## src/rtl/coherence_bus_ctrl.sv

```systemverilog
// coherence_bus_ctrl
//   Bus-side responder for a two-core snooping data-cache pair. It arbitrates
//   write-back words and miss fills onto the single RAM port, and snoops the
//   cache that did not make the request. A fill comes from RAM, or directly from
//   the snooped cache when that cache holds the block dirty. In that case the
//   block is also written through to RAM.
//
// Ports
//   CLK, RST          clock; synchronous active-high reset
//   dREN, dWEN        per-cache read / write word requests
//   daddr, dstore     per-cache word address / write data
//   cctrans, ccwrite  per-cache coherence transaction and write-intent / dirty flags
//   dwait             per-cache hold (low for one cycle per completed word)
//   dload             per-cache fill data
//   ccwait, ccinv     per-cache snoop-freeze and invalidate requests
//   ccsnoopaddr       per-cache snoop address (block aligned)
//   ramREN, ramWEN    RAM strobes (mutually exclusive)
//   ramaddr, ramstore RAM address / write data
//   ramload, ramstate RAM read data / status (FREE, BUSY, ACCESS, ERROR)

module coherence_bus_ctrl #(
    parameter int CPUS = 2
) (
    input  logic                      CLK,
    input  logic                      RST,
    input  logic [CPUS-1:0]           dREN,
    input  logic [CPUS-1:0]           dWEN,
    input  logic [CPUS-1:0][31:0]     daddr,
    input  logic [CPUS-1:0][31:0]     dstore,
    input  logic [CPUS-1:0]           cctrans,
    input  logic [CPUS-1:0]           ccwrite,
    output logic [CPUS-1:0]           dwait,
    output logic [CPUS-1:0][31:0]     dload,
    output logic [CPUS-1:0]           ccwait,
    output logic [CPUS-1:0]           ccinv,
    output logic [CPUS-1:0][31:0]     ccsnoopaddr,
    output logic                      ramREN,
    output logic                      ramWEN,
    output logic [31:0]               ramaddr,
    output logic [31:0]               ramstore,
    input  logic [31:0]               ramload,
    input  logic [1:0]                ramstate
);

    localparam logic [2:0] StIdle  = 3'd0;
    localparam logic [2:0] StWb    = 3'd1;
    localparam logic [2:0] StSnoop = 3'd2;
    localparam logic [2:0] StC2c1  = 3'd3;
    localparam logic [2:0] StC2c2  = 3'd4;
    localparam logic [2:0] StMem1  = 3'd5;
    localparam logic [2:0] StMem2  = 3'd6;

    localparam logic [1:0] RamAccess = 2'd2;

    logic [2:0]  state_q, state_d;
    logic        req_q, req_d;
    logic        rr_q, rr_d;
    logic [31:0] snoopaddr_q, snoopaddr_d;
    logic        inv_q, inv_d;
    // Set when the current miss snoops the other cache. It is clear for
    // non-coherent reads, which go straight to RAM with no snoop.
    logic        coh_q, coh_d;

    logic        snp;
    logic        access;
    logic [1:0]  elig;
    logic        pick;

    assign snp    = ~req_q;
    assign access = (ramstate == RamAccess);
    // WB (dWEN && !dREN) and any dREN are both grantable. The two are
    // disjoint, so WB over MISS within one cache needs no extra priority.
    assign elig   = dREN | dWEN;
    assign pick   = elig[rr_q] ? rr_q : ~rr_q;

    always_comb begin
        state_d     = state_q;
        req_d       = req_q;
        rr_d        = rr_q;
        snoopaddr_d = snoopaddr_q;
        inv_d       = inv_q;
        coh_d       = coh_q;
        unique case (state_q)
            StIdle: begin
                if (|elig) begin
                    req_d = pick;
                    if (dWEN[pick] && !dREN[pick]) begin
                        state_d = StWb;
                        coh_d   = 1'b0;
                        inv_d   = 1'b0;
                    end else begin
                        snoopaddr_d = {daddr[pick][31:3], 3'b000};
                        if (cctrans[pick]) begin
                            state_d = StSnoop;
                            coh_d   = 1'b1;
                            inv_d   = ccwrite[pick];
                        end else begin
                            state_d = StMem1;
                            coh_d   = 1'b0;
                            inv_d   = 1'b0;
                        end
                    end
                end
            end
            StWb: begin
                if (access) begin
                    state_d = StIdle;
                    rr_d    = ~req_q;
                end
            end
            StSnoop: begin
                if (cctrans[snp]) begin
                    state_d = ccwrite[snp] ? StC2c1 : StMem1;
                end
            end
            StC2c1: begin
                if (access) state_d = StC2c2;
            end
            StMem1: begin
                if (access) state_d = StMem2;
            end
            StC2c2, StMem2: begin
                if (access) begin
                    state_d = StIdle;
                    rr_d    = ~req_q;
                    coh_d   = 1'b0;
                    inv_d   = 1'b0;
                end
            end
            default: begin
                state_d = StIdle;
                coh_d   = 1'b0;
                inv_d   = 1'b0;
            end
        endcase
    end

    always_ff @(posedge CLK) begin
        if (RST) begin
            state_q     <= StIdle;
            req_q       <= 1'b0;
            rr_q        <= 1'b0;
            snoopaddr_q <= '0;
            inv_q       <= 1'b0;
            coh_q       <= 1'b0;
        end else begin
            state_q     <= state_d;
            req_q       <= req_d;
            rr_q        <= rr_d;
            snoopaddr_q <= snoopaddr_d;
            inv_q       <= inv_d;
            coh_q       <= coh_d;
        end
    end

    // Outputs are forced to their idle values while RST is high, so a
    // transaction aborted by reset issues no strobe in the reset cycle.
    always_comb begin
        dwait       = '1;
        dload       = '0;
        ccwait      = '0;
        ccinv       = '0;
        ccsnoopaddr = '0;
        ramREN      = 1'b0;
        ramWEN      = 1'b0;
        ramaddr     = '0;
        ramstore    = '0;
        if (!RST) begin
            if (state_q != StIdle && state_q != StWb && coh_q) begin
                ccwait[snp]      = 1'b1;
                ccinv[snp]       = inv_q;
                ccsnoopaddr[snp] = snoopaddr_q;
            end
            unique case (state_q)
                StWb: begin
                    ramWEN   = 1'b1;
                    ramaddr  = daddr[req_q];
                    ramstore = dstore[req_q];
                    if (access) dwait[req_q] = 1'b0;
                end
                StC2c1, StC2c2: begin
                    // The dirty owner writes its block back while the
                    // requester takes the same words as its fill.
                    ramWEN       = 1'b1;
                    ramaddr      = daddr[snp];
                    ramstore     = dstore[snp];
                    dload[req_q] = dstore[snp];
                    if (access) dwait = 2'b00;
                end
                StMem1, StMem2: begin
                    ramREN       = 1'b1;
                    ramaddr      = daddr[req_q];
                    dload[req_q] = ramload;
                    if (access) dwait[req_q] = 1'b0;
                end
                default: ;
            endcase
        end
    end

endmodule

```

## config.mk

```make
export PLATFORM = ihp-sg13g2
export DESIGN_NAME = coherence_bus_ctrl
export DESIGN_NICKNAME = d
export VERILOG_FILES = /design/src/rtl/coherence_bus_ctrl.sv
export SDC_FILE = /design/constraint.sdc
export NUM_CORES = 1
export LEC_CHECK = 0
export BUFFER_PORTS_ARGS = -buffer_cell sg13g2_buf_2
export CAP_MARGIN = 40
export CORE_ASPECT_RATIO = 0.6
export CORE_UTILIZATION = 30
export DETAILED_ROUTE_END_ITERATION = 6
export PLACE_DENSITY = 0.68
export RECOVER_POWER = 25
export SYNTH_ARGS = -nofsm -noshare
export SYNTH_HDL_FRONTEND = slang
export SYNTH_SLANG_ARGS = --single-unit
```

## constraint.sdc

```tcl
create_clock -name CLK -period 1.15 [get_ports CLK]
set_input_delay 0.0575 -clock CLK [delete_from_list [all_inputs] [get_ports CLK]]
set_output_delay 0.0575 -clock CLK [all_outputs]
set_load 0.05 [all_outputs]
```

==> metrics, run 1 <==
outcome complete, but fails checks; failing checks setup timing; Seq cells post-synth 36; register area share after synthesis 0.193; I/O pins 372; relative slew slack 0.901; worst endpoint required time 1090 ps; ANT nets after route 0; Well Taps 0; fill count 1,392; Synth Warn # 1; first-pass GRT wire length 60,100 microns; Final Hold Viols 0; htree depth 3; Syn Area/Cell 12.0 sq um; Pins Over Slew Limit 0; Vert. Die Dim 170 microns; Peak VDD IR 0.0248 V; # clock sinks 36; DP Wirelength 30,800 microns; Tmin final 1420 ps; Data arrival, critical path 1370 ps; largest net degree at the start of global routing 9; fin util 0.654; CP Capture Type output pin; Slew @ Worst Pin 248 ps; share of cells above drive strength 1 0.563; RSZ-0062 raised after global routing true; GRT overflow 0; Highest Clock Rate 702 MHz; Overall Power 17,400 uW; max-fanout violation count 0; nets 1,488; Area Overhead vs Synth 113%; Cell Area, Synth 9140 sq um; CTS buffer count 9; Clock Root Buffer buf_8; clock slew at reported path FFs 30 ps; number of global-route vias before repair 7,833; core area 29,800 sq um; Hold Path Class in -> reg; post-synth cell types 33; CTS tree done; Chip Width 260 microns; CP startpoint kind flip-flop; clock skew 1.60 ps; DRT iter0 DRCs 723; Initial Util 0.307; Routed WL per cell 34.0 microns; die area 44,300 sq um; Max-Cap Viols 0; CP Class reg -> out; DRC 0; setup violators final 227; GP Congestion 0.618; synthesized instance count 764; Worst Slack Setup Final -273 ps; fraction of the cycle the final worst path needs 1.24; gr usage total 0.118; row count 35; routed vias 8,100; # diodes 0; Leakage 0.936 uW; power per cell area 894 nW/um^2; vias per inst 6.15; port buffer count 365; clock insertion delay at the later pin of the skew report 170 ps; CTS max path bufs 2; initial antenna violation count 0; drt pass-1 iters 5; Post-Route WL 44,800 microns; critical path fanouts, max 8; Setup TNS -46,790 ps
cell type report:
cell class	instances	area, sq um	share of cell area
tie	42	305	0.0157
multi-input combinational	624	7160	0.368
timing repair buffer	596	9960	0.511
clock buffer	9	212	0.0109
clock inverter	4	21.8	0.00112
sequential	36	1770	0.0910
inverter	7	39.9	0.00205
sequential cells by signal, summed over array words and instances (netlist names):
name and cells:
snoopaddr_q 29, req_q 1, rr_q 1, inv_q 1, state_q 3, coh_q 1
path summary, 6_finish.rpt:
path | from | slack [ps] | depth (start not counted) | to
setup / recovery | state_q[1] | -270 | 10 | dload[26]
setup reg to reg | state_q[1] | -250 | 10 | inv_q
hold reg to reg | coh_q | 320 | 2 | coh_q
hold / removal | RST | 160 | 2 | req_q
Yosys cell counts, drive strengths merged:
library cell	count	area, sq um
a22oi	35	380
nand3	4	36.3
nand2b	6	54.4
and3	1	12.7
o21ai	12	109
nor3	63	579
nor2	133	965
a21o	2	27.2
inv	7	39.9
dfrbpq	36	1760
buf	95	1070
a221oi	67	973
tielo	1	7.26
tiehi	1	7.26
and4	3	43.5
and2	129	1170
or2	3	27.2
nand2	11	83.5
mux2	39	708
nor2b	39	361
nand3b	1	12.7
a21oi	73	668
or3	1	12.7
or4	2	29.0
repair_timing:
item,in CTS,in global routing
endpoints found under the setup margin,227,228
hold buffers,0,0
resized for setup,466,157
pin swaps,64,55
setup buffers,23,25
cell usage in the layout, fill, tap and decap left out, types with 38 or more instances in the layout:
master      n
buf_2     201
and2_2     51
mux2_1     39
buf_8     244
a21oi_1    38
buf_1      99
a221oi_1   67
nor2_2     69
and2_1     78
nor2_1     64
where the power goes:
group / internal (uW) / switching (uW)
registers: 2350 / 251
clock network: 585 / 389
logic: 7180 / 6650
critical path, stage by stage (launching register included):
cell      delay (ps)
dfrbpq_2         210
buf_1             80
nor2b_2           50
o21ai_1           70
buf_2            120
a21oi_2           90
and2_2           160
buf_16           110
buf_16            80
and2_2           120
buf_8            100
stage by stage:
step	area [sq um]	hold WS, ps	setup slack, ps	cells
6_report	19500	165	-273	1318
3_3_place_gp	14300	302	-140	1265
2_1_floorplan	10000	275	-105	804
4_1_cts	18100	153	-246	1299
5_1_grt	19500	156	-369	1318
3_5_place_dp	14300	315	-327	1268
metal layers:
layer / vias up / wire (microns) / GRT usage
Metal1: 3801 / - / -
Metal2: 3838 / 24100 / 0.306
Metal3: 453 / 17300 / 0.176
Metal4: 8 / 3380 / 0.00724
Metal5: - / 30 / 0
kinds of logic after synthesis:
family / count (synthesis) / synth area share
compound gates: 189 / 0.236
buf+inv: 102 / 0.122
flops: 36 / 0.193
mux: 39 / 0.0774
other cells: 2 / 0.00159
simple gates: 396 / 0.370
Power figures use the tool's default switching activity.
==> run 2: changes to the inputs <==
GPL_TIMING_DRIVEN = 1   (was not set)
SETUP_SLACK_MARGIN = 0.02   (was not set)
SLEW_MARGIN = 20   (was not set)
==> run 2 against run 1 <==
  * Via count is 1.5% higher
  * Clock power is 1% lower
  * Worst setup slack worse by 120 ps
  * First-iteration DRC count is 2.9% lower
  * Die area stayed put
  * Largest cell class unchanged
  * Count of clock-buffer cells in the layout stayed put
  * The run still ends with setup timing unresolved
  * Register-to-register slack better by 100 ps
  * Cell count stayed put
  * Highest routed layer unchanged
  * Sequential power is 2% higher
  * Non-clock buffer count stayed put
  * Flip-flop and latch count stayed put
==> metrics, run 2 (synthesis gave the netlist of run 1 again) <==
outcome complete, but fails checks (unchanged); failing checks setup timing (unchanged); worst endpoint required time 1090 ps (about the same); Pins Over Slew Limit 0 (unchanged); CTS buffer count 9 (unchanged); Routed WL per cell 35.6 microns (was 34.0 microns); crit-path cells buf_1 > nor2b_2 > o21ai_1 > buf_8 > buf_16 > buf_8 > nor2_1 > a21oi_1 > nor2b_2 > buf_8 (was buf_1 > nor2b_2 > o21ai_1 > buf_2 > a21oi_2 > and2_2 > buf_16 > buf_16 > and2_2 > buf_8); RR Startpoint state_q[1] (unchanged); critical path fanouts, max 8 (unchanged); initial antenna violation count 0 (unchanged); CTS max path bufs 2 (unchanged); DP Wirelength 31,000 microns (was 30,800 microns); post-route design area 20,200 sq um (was 19,500 sq um); CTS tree done (unchanged); Peak VDD IR 0.0126 V (was 0.0248 V); Initial Util 0.307 (unchanged); power per cell area 898 nW/um^2 (was 894 nW/um^2); routed vias 8,225 (was 8,100); ANT nets after route 0 (unchanged); Slew @ Worst Pin 268 ps (was 248 ps); Leakage 0.915 uW (was 0.936 uW); htree depth 3 (unchanged); register with the most flip-flops snoopaddr_q (unchanged); Worst Slack Setup Final -390 ps (was -273 ps); fin util 0.677 (was 0.654); Hold Path Class in -> reg (unchanged); GRT overflow 0 (unchanged); GP Congestion 0.611 (was 0.618); CP bufs+invs 5 (unchanged); I/O pins 372 (unchanged); Chip Width 260 microns (unchanged); vias per inst 6.24 (was 6.15); Post-DP Area 14,400 sq um (was 14,300 sq um); Final Hold Viols 0 (unchanged); clock slew at reported path FFs 30 ps (about the same); largest net degree at the start of global routing 9 (unchanged); DRT iter0 DRCs 702 (was 723); Setup TNS -45,140 ps (was -46,790 ps); number of global-route vias before repair 8,042 (was 7,833); CP Capture Type output pin (unchanged); largest stage delay on the critical path 200 ps (was 210 ps); # diodes 0 (unchanged); most common cell after layout, fill and taps aside buf_8 (unchanged); nets 1,488 (unchanged); Setup WS pre-CTS -337 ps (was -327 ps); crit-path most repeated cell buf_8; Largest regs snoopaddr_q x29, state_q x3 (unchanged); CP startpoint state_q[0] (was state_q[1]); share of cells above drive strength 1 0.619 (was 0.563); # clock sinks 36 (unchanged); Data arrival, critical path 1480 ps (was 1370 ps); CP max-delay cell dfrbpq_2 (unchanged); Highest Clock Rate 649 MHz (was 702 MHz); fill count 1,338 (was 1,392); Post-CTS Hold Buffers 0 (unchanged); Vert. Die Dim 170 microns (unchanged); die area 44,300 sq um (unchanged); Tmin final 1540 ps (was 1420 ps); Well Taps 0 (unchanged); fraction of the cycle the final worst path needs 1.34 (was 1.24); HP Start RST (unchanged); placed cell count 1,258 (was 1,268); Area Overhead vs Synth 120% (was 113%); setup violators final 226 (was 227); cell family with most CP delay buffers and inverters (unchanged); max reg flops 29 (unchanged); max-fanout violation count 0 (unchanged); CP Class reg -> out (unchanged); row count 35 (unchanged); first-pass GRT wire length 63,100 microns (was 60,100 microns); commonest non-fill, non-tap cells in the layout 270 x buf_8, 212 x buf_2, 92 x nor2_2 (was 244 x buf_8, 201 x buf_2, 99 x buf_1); DRC 0 (unchanged); Clock Root Buffer buf_8 (unchanged); relative slew slack 0.893 (was 0.901); port buffer count 365 (unchanged); RSZ-0062 raised after global routing true (unchanged); Max-Cap Viols 0 (unchanged); gr usage total 0.124 (was 0.118); final cell count without fillers 1,318 (unchanged); Post-Route WL 46,900 microns (was 44,800 microns); drt pass-1 iters 5 (unchanged); clock skew 2.36 ps (was 1.60 ps); CP startpoint kind flip-flop (unchanged); core area 29,800 sq um (unchanged); clock insertion delay at the later pin of the skew report 170 ps (about the same)
-- run 2: stage by stage --
stage	total power, uW	hold slack, ps
6_report	18100	106
5_1_grt	18900	107
4_1_cts	16600	82.9
3_5_place_dp	12200	274
3_3_place_gp	12100	279
2_1_floorplan	9270	275
-- run 2: per-layer routing --
layer | routed length (microns) | vias to the layer above | track usage
Metal1 | - | 3796 | -
Metal2 | 25600 | 3960 | 0.336
Metal3 | 17700 | 455 | 0.177
Metal5 | 94 | - | 0
Metal4 | 3420 | 14 | 0.00473
-- run 2: power by group --
group / internal, uW / switching, uW / total (uW)
registers: 2350 / 289 / 2640
clock network: 585 / 378 / 964
logic: 7560 / 6940 / 14500
-- run 2: cell type report --
class / count / area, sq um / share of cell area
timing repair buffer: 596 / 10400 / 0.516
tie: 42 / 305 / 0.0151
clock buffer: 9 / 212 / 0.0105
inverter: 7 / 39.9 / 0.00198
clock inverter: 4 / 21.8 / 0.00108
sequential: 36 / 1770 / 0.0879
multi-input combinational: 624 / 7400 / 0.367
-- run 2: repair_timing --
action,CTS,global route
pin swaps,107,97
setup buffers,34,25
gates resized for setup,572,152
setup endpoints to repair,228,229
endpoints found under the hold margin,0,0
-- run 2: path summary, 6_finish.rpt --
path / to / slack (ps) / cells after the start
hold / removal: inv_q / 110 / 2
setup / recovery: dload[61] / -390 / 10
hold reg to reg: snoopaddr_q[31] / 320 / 2
setup reg to reg: state_q[1] / -150 / 9
==> run 3: changes to the inputs <==
GPL_TIMING_DRIVEN = 0   (was 1)
==> run 3 against run 2 <==
  * The flow still finishes with violations (setup timing)
  * Power increased by 13%
  * Maximum frequency shrank 7.1%
  * Worst hold slack improved by 76 ps
  * Via count grew 5.5%
  * Sequential power hardly changed
  * Final area grew 7.0%
==> metrics, run 3 (synthesis gave the netlist of run 1 again) <==
power per cell area 946 nW/um^2 (was 898 nW/um^2); core area 29,800 sq um (unchanged); GP Congestion 0.612 (was 0.611); fraction of the cycle the final worst path needs 1.44 (was 1.34); setup violators final 230 (was 226); clock slew at reported path FFs 30 ps (about the same); sw power 8300 uW (was 7600 uW); Seq pwr share 0.129 (was 0.146); Reg2Reg Depth 12 (was 9); placed cell count 1,245 (was 1,258); CP Capture Type output pin (unchanged); nets 1,493 (was 1,488); routed vias 8,677 (was 8,225); failing checks setup timing (unchanged); die area 44,300 sq um (unchanged); drt pass-1 iters 5 (unchanged); P_int 12,100 uW (was 10,500 uW); Metal4 routed WL 4850 microns (was 3420 microns); Highest Clock Rate 604 MHz (was 649 MHz); clock insertion delay at the later pin of the skew report 180 ps (was 170 ps); Slew @ Worst Pin 327 ps (was 268 ps); Largest regs snoopaddr_q x29, state_q x3 (unchanged); GRT overflow 0 (unchanged); crit-path most repeated cell buf_16 (was buf_8); initial antenna violation count 0 (unchanged); Well Taps 0 (unchanged); Max-Cap Viols 0 (unchanged); number of global-route vias before repair 8,218 (was 8,042); CP max-delay cell dfrbpq_2 (unchanged); Hold Path Class in -> reg (unchanged); vias per inst 6.56 (was 6.24); most common cell after layout, fill and taps aside buf_8 (unchanged); Clock Root Buffer buf_8 (unchanged); max-fanout violation count 0 (unchanged); Routed WL per cell 39.5 microns (was 35.6 microns); Post-Route WL 52,200 microns (was 46,900 microns); Peak VDD IR 0.0193 V (was 0.0126 V); Final Hold Viols 0 (unchanged); register area 1770 sq um (about the same); Worst Slack Setup Final -507 ps (was -390 ps); Pins Over Slew Limit 0 (unchanged); port buffer count 364 (was 365); DRT iter0 DRCs 708 (was 702); I/O pins 372 (unchanged); RSZ-0062 raised after global routing true (unchanged); Metal3 WL 21,300 microns (was 17,700 microns); # diodes 0 (unchanged); ANT nets after route 0 (unchanged); Initial Util 0.307 (unchanged); Area Overhead vs Synth 136% (was 120%); Post-CTS Hold Buffers 0 (unchanged); worst endpoint required time 1090 ps (about the same); CTS buffer count 9 (unchanged); Leakage 0.891 uW (was 0.915 uW); multi-input logic area 7450 sq um (was 7400 sq um); CTS tree done (unchanged); final cell count without fillers 1,323 (was 1,318); share of cells above drive strength 1 0.638 (was 0.619); Routed Metal2 length 26,100 microns (was 25,600 microns); commonest non-fill, non-tap cells in the layout 255 x buf_8, 204 x buf_2, 96 x nor2_2 (was 270 x buf_8, 212 x buf_2, 92 x nor2_2); DP Wirelength 34,600 microns (was 31,000 microns); combinational power share 0.823 (was 0.801); Data arrival, critical path 1600 ps (was 1480 ps); first-pass GRT wire length 66,900 microns (was 63,100 microns); # clock sinks 36 (unchanged); clock power share 0.048 (was 0.053); hold depth 4 (was 2); outcome complete, but fails checks (unchanged); fill count 1,147 (was 1,338); relative slew slack 0.870 (was 0.893); switching share of power 0.407 (was 0.420); htree depth 3 (unchanged); CP startpoint kind flip-flop (unchanged); critical path fanouts, max 8 (unchanged); Chip Width 260 microns (unchanged); largest net degree at the start of global routing 9 (unchanged); register with the most flip-flops snoopaddr_q (unchanged); clock skew 6.13 ps (was 2.36 ps); Vert. Die Dim 170 microns (unchanged); row count 35 (unchanged); Tmin final 1660 ps (was 1540 ps); crit-path cells buf_1 > buf_1 > nor2b_2 > nand2_1 > o21ai_1 > buf_8 > buf_16 > buf_16 > buf_16 > a221oi_1 > nor3_2 > buf_8 (was buf_1 > nor2b_2 > o21ai_1 > buf_8 > buf_16 > buf_8 > nor2_1 > a21oi_1 > nor2b_2 > buf_8); CTS max path bufs 2 (unchanged); Final Hold Slack 182 ps (was 106 ps); DRC 0 (unchanged); max reg flops 29 (unchanged); gr usage total 0.133 (was 0.124); largest stage delay on the critical path 210 ps (was 200 ps); CP Class reg -> out (unchanged)
[run 3: cell count changes in the layout (fill, tap and decap cells not counted), sizes merged]
cell	change
buf	+5
[run 3: final timing paths]
path	start	endpoint	slack, ps
worst max-delay path	state_q[2]	ramstore[11]	-510
worst min-delay path	daddr[56]	snoopaddr_q[24]	180
worst max register to register	state_q[2]	inv_q	-330
worst min register to register	snoopaddr_q[8]	snoopaddr_q[8]	320
[run 3: worst max-delay path: cells and delay by family, from the launching register on]
family                 cells  cell delay (ps)
AOI/OAI and AO/OA          2              180
buffers and inverters      7              670
DFF                        1              210
and+or+nand+nor            3              370
[run 3: cell type report]
cell class              count  share of cell area
inverters                   7             0.00185
tie cells                  42              0.0141
flip-flops and latches     36              0.0820
clock inverters             4             0.00101
repair buffers            510               0.451
multi-input cells         624               0.345
clock buffers               9             0.00984
plain buffers              91              0.0950
[run 3: per-stage QoR]
step | power [uW] | instance area, sq um | utilization | setup TNS (ps) | setup WS, ps
after floorplan | 9270 | 10000 | - | -3760 | -105
after global placement | 11400 | 13300 | 0.448 | -29030 | -339
after detailed placement | 12000 | 13900 | 0.467 | -114520 | -915
after CTS | 17700 | 19300 | 0.649 | -68360 | -404
after global routing | 21100 | 21600 | 0.724 | -107590 | -568
final | 20400 | 21600 | 0.724 | -93070 | -507
[run 3: what timing repair did]
| item | in CTS | in global routing |
|---|---|---|
| endpoints found under the hold margin | 0 | 0 |
| setup buffers | 42 | 30 |
| setup endpoints to repair | 230 | 230 |
| pin swaps | 86 | 106 |
| resized for setup | 660 | 248 |
[run 3: per-layer routing]
layer	track usage	share of wire	up-vias
Metal4	0.0150	0.093	10
Metal5	0	0.00075	-
Metal2	0.327	0.50	4235
Metal3	0.208	0.41	633
Metal1	-	-	3799
[run 3: power by group through the flow]
stage | Sequential (uW) | Combinational, uW | Clock [uW]
3_5_place_dp | 2570 | 9470 | 0
2_1_floorplan | 2490 | 6780 | 0
5_1_grt | 2660 | 17400 | 1050
3_3_place_gp | 2560 | 8890 | 0
6_report | 2640 | 16800 | 985
4_1_cts | 2570 | 14200 | 976
